`src/rtl/decode_h2_pkg.sv`:
```
// decode_h2_pkg: shared widths, parity coverage masks, error classes and the
// Hamming-position to codeword-index mapping for the H2 SEC-DED decoder.
package decode_h2_pkg;

    localparam int DATA_W = 11;
    localparam int CW_W   = 16;
    localparam int SYN_W  = 4;

    // Data bits covered by each Hamming parity bit (bit n of a mask = data[n])
    localparam logic [DATA_W-1:0] P0_MASK = 11'h55B;  // data {0,1,3,4,6,8,10}
    localparam logic [DATA_W-1:0] P1_MASK = 11'h66D;  // data {0,2,3,5,6,9,10}
    localparam logic [DATA_W-1:0] P2_MASK = 11'h78E;  // data {1,2,3,7,8,9,10}
    localparam logic [DATA_W-1:0] P3_MASK = 11'h7F0;  // data {4..10}

    typedef enum logic [1:0] {
        ERR_NONE,
        ERR_SINGLE,
        ERR_DOUBLE
    } err_kind_t;

    // Position 0 stands for the overall-parity bit; parity positions 1,2,4,8
    // live in cw[3:0]; the remaining positions hold data in cw[15:5] in order.
    function automatic logic [3:0] pos_to_idx(input logic [SYN_W-1:0] pos);
        logic [3:0] idx;
        case (pos)
            4'd0:    idx = 4'd4;
            4'd1:    idx = 4'd0;
            4'd2:    idx = 4'd1;
            4'd3:    idx = 4'd5;
            4'd4:    idx = 4'd2;
            4'd5:    idx = 4'd6;
            4'd6:    idx = 4'd7;
            4'd7:    idx = 4'd8;
            4'd8:    idx = 4'd3;
            default: idx = pos;
        endcase
        return idx;
    endfunction

endpackage

```
`src/rtl/decode_h2_syndrome.sv`:
```
// decode_h2_syndrome: purely combinational syndrome and overall-mismatch
// computation for one 16-bit H2 codeword.
module decode_h2_syndrome
    import decode_h2_pkg::*;
(
    input  logic [CW_W-1:0]  codeword,
    output logic [SYN_W-1:0] syndrome,
    output logic             om
);

    logic [DATA_W-1:0] data;

    assign data = codeword[CW_W-1:CW_W-DATA_W];

    // Recompute each parity over its coverage set and compare with the stored bit
    always_comb begin
        syndrome[0] = (^(data & P0_MASK)) ^ codeword[0];
        syndrome[1] = (^(data & P1_MASK)) ^ codeword[1];
        syndrome[2] = (^(data & P2_MASK)) ^ codeword[2];
        syndrome[3] = (^(data & P3_MASK)) ^ codeword[3];
        om          = ^codeword;
    end

endmodule

```
`src/rtl/decode_h2_pipe.sv`:
```
// decode_h2_pipe: two-stage SEC-DED decoder for the H2 codeword with a
// valid/ready handshake and saturating error counters.
// Optional build macro DECODE_H2_ERR_INJECT_EN adds inj_en/inj_mask ports that
// XOR a mask into the codeword as it is captured into the first stage.
module decode_h2_pipe
    import decode_h2_pkg::*;
#(
    parameter int CNT_WIDTH = 16
) (
    input  logic                 clk,
    input  logic                 rst,
    input  logic                 in_valid,
    output logic                 in_ready,
    input  logic [CW_W-1:0]      in_codeword,
    output logic                 out_valid,
    input  logic                 out_ready,
    output logic [DATA_W-1:0]    out_data,
    output logic                 out_single_err,
    output logic                 out_double_err,
    output logic [SYN_W-1:0]     out_syndrome,
    input  logic                 cnt_clr,
    output logic [CNT_WIDTH-1:0] sec_cnt,
    output logic [CNT_WIDTH-1:0] ded_cnt
`ifdef DECODE_H2_ERR_INJECT_EN
    ,
    input  logic                 inj_en,
    input  logic [CW_W-1:0]      inj_mask
`endif
);

    logic              s1_valid;
    logic [DATA_W-1:0] s1_data;
    logic [SYN_W-1:0]  s1_syn;
    logic              s1_om;

    logic              s1_adv;
    logic              s2_adv;
    logic              deliver;

    logic [CW_W-1:0]   cap_cw;
    logic [SYN_W-1:0]  cap_syn;
    logic              cap_om;

    err_kind_t         kind;
    logic [3:0]        flip_idx;
    logic [3:0]        data_idx;
    logic [DATA_W-1:0] fixed_data;

    assign s2_adv   = !out_valid || out_ready;
    assign s1_adv   = !s1_valid || s2_adv;
    assign in_ready = s1_adv;
    assign deliver  = out_valid && out_ready;

`ifdef DECODE_H2_ERR_INJECT_EN
    assign cap_cw = inj_en ? (in_codeword ^ inj_mask) : in_codeword;
`else
    assign cap_cw = in_codeword;
`endif

    decode_h2_syndrome u_syndrome (
        .codeword (cap_cw),
        .syndrome (cap_syn),
        .om       (cap_om)
    );

    // Stage 1 captures data bits, syndrome and overall mismatch whenever it can advance
    always_ff @(posedge clk or posedge rst) begin
        if (rst) begin
            s1_valid <= 1'b0;
            s1_data  <= '0;
            s1_syn   <= '0;
            s1_om    <= 1'b0;
        end else if (s1_adv) begin
            s1_valid <= in_valid;
            if (in_valid) begin
                s1_data <= cap_cw[CW_W-1:CW_W-DATA_W];
                s1_syn  <= cap_syn;
                s1_om   <= cap_om;
            end
        end
    end

    // Classify the stage-1 word; only a flip landing in cw[15:5] changes the data
    always_comb begin
        kind       = ERR_NONE;
        fixed_data = s1_data;
        flip_idx   = pos_to_idx(s1_syn);
        data_idx   = flip_idx - 4'd5;
        if (s1_om) begin
            kind = ERR_SINGLE;
            if (flip_idx >= 4'd5) begin
                fixed_data[data_idx] = ~s1_data[data_idx];
            end
        end else if (s1_syn != '0) begin
            kind = ERR_DOUBLE;
        end
    end

    // Stage 2 output registers hold their value while the consumer stalls
    always_ff @(posedge clk or posedge rst) begin
        if (rst) begin
            out_valid      <= 1'b0;
            out_data       <= '0;
            out_single_err <= 1'b0;
            out_double_err <= 1'b0;
            out_syndrome   <= '0;
        end else if (s2_adv) begin
            out_valid <= s1_valid;
            if (s1_valid) begin
                out_data       <= fixed_data;
                out_single_err <= (kind == ERR_SINGLE);
                out_double_err <= (kind == ERR_DOUBLE);
                out_syndrome   <= s1_syn;
            end
        end
    end

    // Saturating statistics counted once per delivered word; clear has priority
    always_ff @(posedge clk or posedge rst) begin
        if (rst) begin
            sec_cnt <= '0;
            ded_cnt <= '0;
        end else if (cnt_clr) begin
            sec_cnt <= '0;
            ded_cnt <= '0;
        end else if (deliver) begin
            if (out_single_err && (sec_cnt != '1)) begin
                sec_cnt <= sec_cnt + 1'b1;
            end
            if (out_double_err && (ded_cnt != '1)) begin
                ded_cnt <= ded_cnt + 1'b1;
            end
        end
    end

endmodule
```
`config.mk`:
```
export PLATFORM = asap7
export DESIGN_NAME = decode_h2_pipe
export DESIGN_NICKNAME = d
export VERILOG_FILES = /design/src/rtl/decode_h2_pkg.sv /design/src/rtl/decode_h2_syndrome.sv /design/src/rtl/decode_h2_pipe.sv
export SDC_FILE = /design/constraint.sdc
export NUM_CORES = 1
export LEC_CHECK = 0
export BUFFER_PORTS_ARGS = -buffer_cell BUFx2_ASAP7_75t_R
export CAP_MARGIN = 15
export CORE_ASPECT_RATIO = 0.6
export CORE_MARGIN = 2.5
export CORE_UTILIZATION = 35
export CORNER = WC
export CTS_BUF_LIST = BUFx8_ASAP7_75t_R BUFx16f_ASAP7_75t_R
export CTS_CLUSTER_DIAMETER = 50
export DETAILED_ROUTE_END_ITERATION = 7
export HOLD_SLACK_MARGIN = 15.0
export PLACE_DENSITY = 0.6
export SLEW_MARGIN = 20
export SYNTH_ARGS = -nofsm -noshare
export SYNTH_HDL_FRONTEND = slang
export SYNTH_SLANG_ARGS = --single-unit
```
`constraint.sdc`:
```
# times in ps, capacitances in fF
create_clock -name clk -period 462 [get_ports clk]
set_clock_uncertainty 5 [all_clocks]
set_input_delay 23.1 -clock clk [delete_from_list [all_inputs] [get_ports clk]]
set_output_delay 23.1 -clock clk [all_outputs]
set_load 2 [all_outputs]
```
**Word level (Yosys, flattened, before mapping)**

Cells that the tools add are included.

- Register bits: 67

- Multiplexer cells: 16
- Order comparisons: 3
- Equal/unequal tests: 12
- Bitwise operators: 5
- $add $sub $neg: 3
- Reductions and logical operators: 22

Operators by type and width:

| operator | number |
|---|---|
| 16-bit two-way mux | 6 |
| 11-bit XOR reduction | 4 |
| 4-bit case mux with 9 select lines | 1 |
| 16-bit by 1-bit adder with 16-bit output (second input constant) | 2 |
| 16-bit inequality test (second input constant) | 2 |
| 11-bit two-way mux | 2 |
| 4-bit by 3-bit equality test with 1-bit output (second input constant) | 4 |
| 16-bit XOR reduction | 1 |
| 11-bit bitwise mux | 1 |
| 4-bit by 2-bit equality test with 1-bit output (second input constant) | 2 |
| 2-bit AND reduction | 4 |
| 2-bit nonzero test | 3 |
| 4-bit by 5-bit less-than comparator with 1-bit output (second input constant) | 1 |
| 1-bit binary-select mux with 4-bit select | 1 |
| 1-bit demux with 4-bit select | 1 |
| 4-bit by 1-bit equality test with 1-bit output (second input constant) | 1 |
| 4-bit equality test (second input constant) | 1 |
| 4-bit by 1-bit >= comparator with 1-bit output (second input constant) | 1 |
| 4-bit by 3-bit >= comparator with 1-bit output (second input constant) | 1 |
| 1-bit logical AND | 4 |
| 4-bit zero test | 1 |
| 2-bit two-way mux | 2 |
| 4-bit nonzero test | 1 |
| 4-bit by 3-bit subtractor with 4-bit output (second input constant) | 1 |
| 7 further kinds | 13 |

**Logic depth before layout (Yosys ltp)**

- Depth in word-level cells: 10
- Depth in mapped cells: 8
- Gate-level depth less buffers: 6

**Cells and area by module**

A second synthesis with hierarchy kept.

- Cell total of the unflattened synthesis: 438
- Area total of the unflattened synthesis: 62.111 µm²

Modules (own cells, without submodules):

| module | seq. area each (µm²) | area each (µm²) | times used | cells each |
|---|---|---|---|---|
| decode_h2_pipe | 25.398 | 57.824 | 1 | 412 |
| decode_h2_syndrome | 0.000 | 4.287 | 1 | 26 |

**Worst setup path before layout**

Ideal clock, no wire load.

- Path type: register -> register
- Start point: reg ded_cnt[1]
- End point: reg ded_cnt[8]
- Data arrival time: 466.2 ps
- Path buffers: 1
- Slack: -44.3 ps
- Stages on the path, launching flop included: 8
- Clock period less this slack: 506.3 ps
- Required time: 421.9 ps
- Cells stage by stage: DFFASRHQNx1 OR4x1 OR5x1 OAI21x1 BUFx6f OR2x4 XNOR2x2 NOR2x1

- Word-level cells in the longest chain between the ends: 4
- Elaborated cells between the ends (all ways): 8

RTL lines:

| element | line | text |
|---|---|---|
| start, declared | decode_h2_pipe.sv:23 | `output logic [CNT_WIDTH-1:0] ded_cnt` |
| start signal, assigned | decode_h2_pipe.sv:131 | `ded_cnt <= ded_cnt + 1'b1;` |
| 16-bit by 1-bit adder with 16-bit output / 16-bit inequality test (equally long branches) | decode_h2_pipe.sv:131, decode_h2_pipe.sv:130 |  |
| 16-bit two-way mux / 1-bit logical AND (equally long branches) | decode_h2_pipe.sv:130 | `if (out_double_err && (ded_cnt != '1)) begin` |
| 16-bit two-way mux / 2-bit nonzero test (equally long branches) | - |  |
| 16-bit two-way mux / 2-bit AND reduction (equally long branches) | - |  |

Parallel ways exist; a longest one is shown, timed or not. The select of a mux whose other input is x is not followed.
A chain may end at the register's enable or synchronous reset.

**Worst setup path in the final report**

- Start point: reg ded_cnt[0]
- End point: reg ded_cnt[13]

Same word-level chain as after synthesis.

==> reports/metrics.cfg <==
[place]
placed_cell_area_um2 = 72.2
dpl.hpwl_um = 1160
io_buffers = 71
gp_congestion = 0.543
dp_cells = 668

[sta]
slew_headroom = 0.375
min_period_ps = 466
fmax_ghz = 2.14
tightestPinTransition_ps = 200
rsz0062_at_grt = true
timing.hold.ws_ps = 18.5
drv_slew = 0
worst_slack_ps = -4.42
final.period_utilization = 1.01
final-hold-violation-count = 0
finalSetupViolations = 1

[drt]
drt_iter0_markers = 136
via_count = 4679
drc = 0
avgViaCountPerCell = 6.53
wl_m2_um = 634
firstDrtPassIters = 4
routedWlPerCell_um = 2.08
wl_m4_um = 148
m3WireLength_um = 651
antenna_left = 0
wl_um = 1490

[run_status]
status = finished, violations left
violations = setup timing

[floorplanning]
die-area_um2 = 335
core_region_area_um2 = 169
die_h_um = 15.2
die_width_um = 22.0
initial_core_util = 0.359
ioPinCount = 72
std_cell_rows = 37

[setup_path]
crit_required_ps = 504
arrival_ps = 509
cp-end-kind = flip-flop
cp_max_fo = 3
start_kind = flip-flop
ff2ff_setup_slack_ps = -4
worstSetupPathType = flip-flop to flip-flop

[cells_and_area]
antennaDiodeCount = 0
areaGrowthSynthToFinish_pct = 26.6
fin_cells = 717
layout.nets = 660
fin_area_um2 = 77.0
drive_gt1_frac = 0.421

[synth]
netlist_area_um2 = 60.9
seq_area_frac_synth = 0.417
postSynthAreaPerCell_um2 = 0.136
ys_ff_latch = 67
netlist_instances = 446
synth.largest_area_cell = DFFASRHQNx1
synth.distinct_cells = 35
ys_warn_count = 1
synth_top_area_frac = 0.417
synth_area_leaders = DFFASRHQNx1 42%, XNOR2x2 9.8%, INVx1 5.2%

[global_route]
grt_pass1_vias = 4253
grtUsageTotal = 0.0544
grt_max_degree = 42
grt_overflow_total = 0
grt_pass1_wl_um = 2300

[min_path]
hp-class = primary input to flip-flop

[power]
powerDensity_nw_per_um2 = 6140
ir_drop_v = 0.00204
cellLeakagePower_nw = 827
power.total_w = 0.000473

[clock_tree]
path_clk_slew_ps = 23
cts_buffers = 9
clk_latency_ps = 77
cts.sinks = 67
cts_buffer_depth = 2
cts_tree = done
cts_max_level = 3
cts.root.buffer_cell = BUFx8

[run]
drv_cap = 0

==> kinds of logic after synthesis <==
group           synth area share
compound gates             0.174
xor+xnor                   0.108
fa+ha+maj                0.00216
buf+inv                   0.0855
flops                      0.417
other cells             0.000719
simple gates               0.212
==> worst paths after layout <==
kind,depth (start not counted),end,start
max reg2reg,6,ded_cnt[13],ded_cnt[0]
min,4,out_valid,out_ready
max,6,ded_cnt[13],ded_cnt[0]
min in group asynchronous,4,ded_cnt[0],rst
max in group asynchronous,5,out_data[0],rst
min reg2reg,1,out_data[1],out_data[1]
==> sequential cells by signal (all words and copies together), names as in the netlist <==
| register | count |
|---|---|
| out_syndrome | 4 |
| s1_data | 11 |
| out_single_err | 1 |
| s1_syn | 4 |
| s1_om | 1 |
| ded_cnt | 16 |
| out_valid | 1 |
| out_double_err | 1 |
| sec_cnt | 16 |
| out_data | 11 |
| s1_valid | 1 |
==> metrics by stage <==
step | worst slack [ps] | util | TNS [ps]
final | -4.42 | 0.455 | -4.42
after floorplan | -36.8 | - | -336
after global placement | -10.6 | 0.425 | -15.9
after global routing | -13.5 | 0.455 | -39.7
after CTS | -4.30 | 0.453 | -6.02
after detailed placement | -23.4 | 0.426 | -94.0
==> power by group <==
group | internal (W) | total (W) | switching, W | leakage, nW
combinational | 0.000102 | 0.000215 | 0.000113 | 637
sequential | 0.000129 | 0.000141 | 0.0000115 | 149
clock | 0.0000657 | 0.000116 | 0.0000506 | 40.9
==> critical path: stages (launching register included) <==
cell	delay, ps
DFFASRHQNx1	93
OR4x1	71
OR5x1	87
BUFx3	38
OR4x2	70
XNOR2x2	46
AND2x2	27
==> synthesized netlist by cell type <==
cell type and number:
OA22x2 1, AND3x1 23, NOR3x1 2, OAI21x1 16
AOI211x1 2, BUFx4f 1, OA211x2 10, OR4x1 13
INVx1 73, AO221x1 2, XOR2x2 4, BUFx2 22
OR3x1 35, AND2x2 15, NOR2x1 12, OR4x2 5
DFFASRHQNx1 67, XNOR2x2 37, AOI21x1 5, AO211x2 1
OR5x1 2, AND5x1 1, OR2x4 1, OR3x2 1
OA21x2 25, MAJx2 1, OR2x2 12, NAND3x1 1
NAND2x1 13, TIEHIx1 1, AND4x1 3, AO21x1 35
OA31x2 1, AOI22x1 1, BUFx6f 2
==> routing by layer <==
| metal | GRT usage | part of all wire |
|---|---|---|
| M2 | 0.131 | 0.43 |
| M3 | 0.0959 | 0.44 |
| M4 | 0.0251 | 0.099 |
| M5 | 0.0147 | 0.036 |
| M6 | 0 | 0 |
| M7 | 0 | 0 |
==> timing repair <==
action | in CTS | in global routing
gates cloned | 0 | 1
pin swaps | 4 | 7
setup endpoints to repair | 10 | 7
gates resized for setup | 1 | 1
endpoints found under the hold margin | 59 | 1
hold buffers | 28 | 1
setup buffers | 2 | 2
==> final cells by class <==
class                           count  area, um^2
Clock buffer                       11        1.92
Clock inverter                      4       0.306
Fill cell                         891        92.4
Inverter                           73        3.22
Multi-Input combinational cell    280        30.3
Sequential cell                    67        25.4
Tap cell                           74        2.16
Tie cell                           67        2.93
Timing Repair Buffer              141        10.8
==> cell usage in the layout (no fill, tap or decap), types with 2 or more instances in the layout <==
master	count
BUFx3	3
OR4x2	5
OA21x2	25
INVx1	72
BUFx4f	2
OAI21x1	16
AND4x1	3
AOI21x1	5
DFFASRHQNx1	67
OR2x2	12
NOR2x1	12
AND2x2	15
XOR2x2	4
INVx3	2
OR3x1	35
BUFx8	11
AO21x1	35
BUFx2	130
NOR3x1	2
OR4x1	13
TIEHIx1	67
BUFx6f	5
OA211x2	10
AND3x1	23
OR5x1	2
AO221x1	2
NAND2x1	13
XNOR2x2	37
INVx4	2
AOI211x1	2
Note: power is estimated with default switching activity, not from simulation.
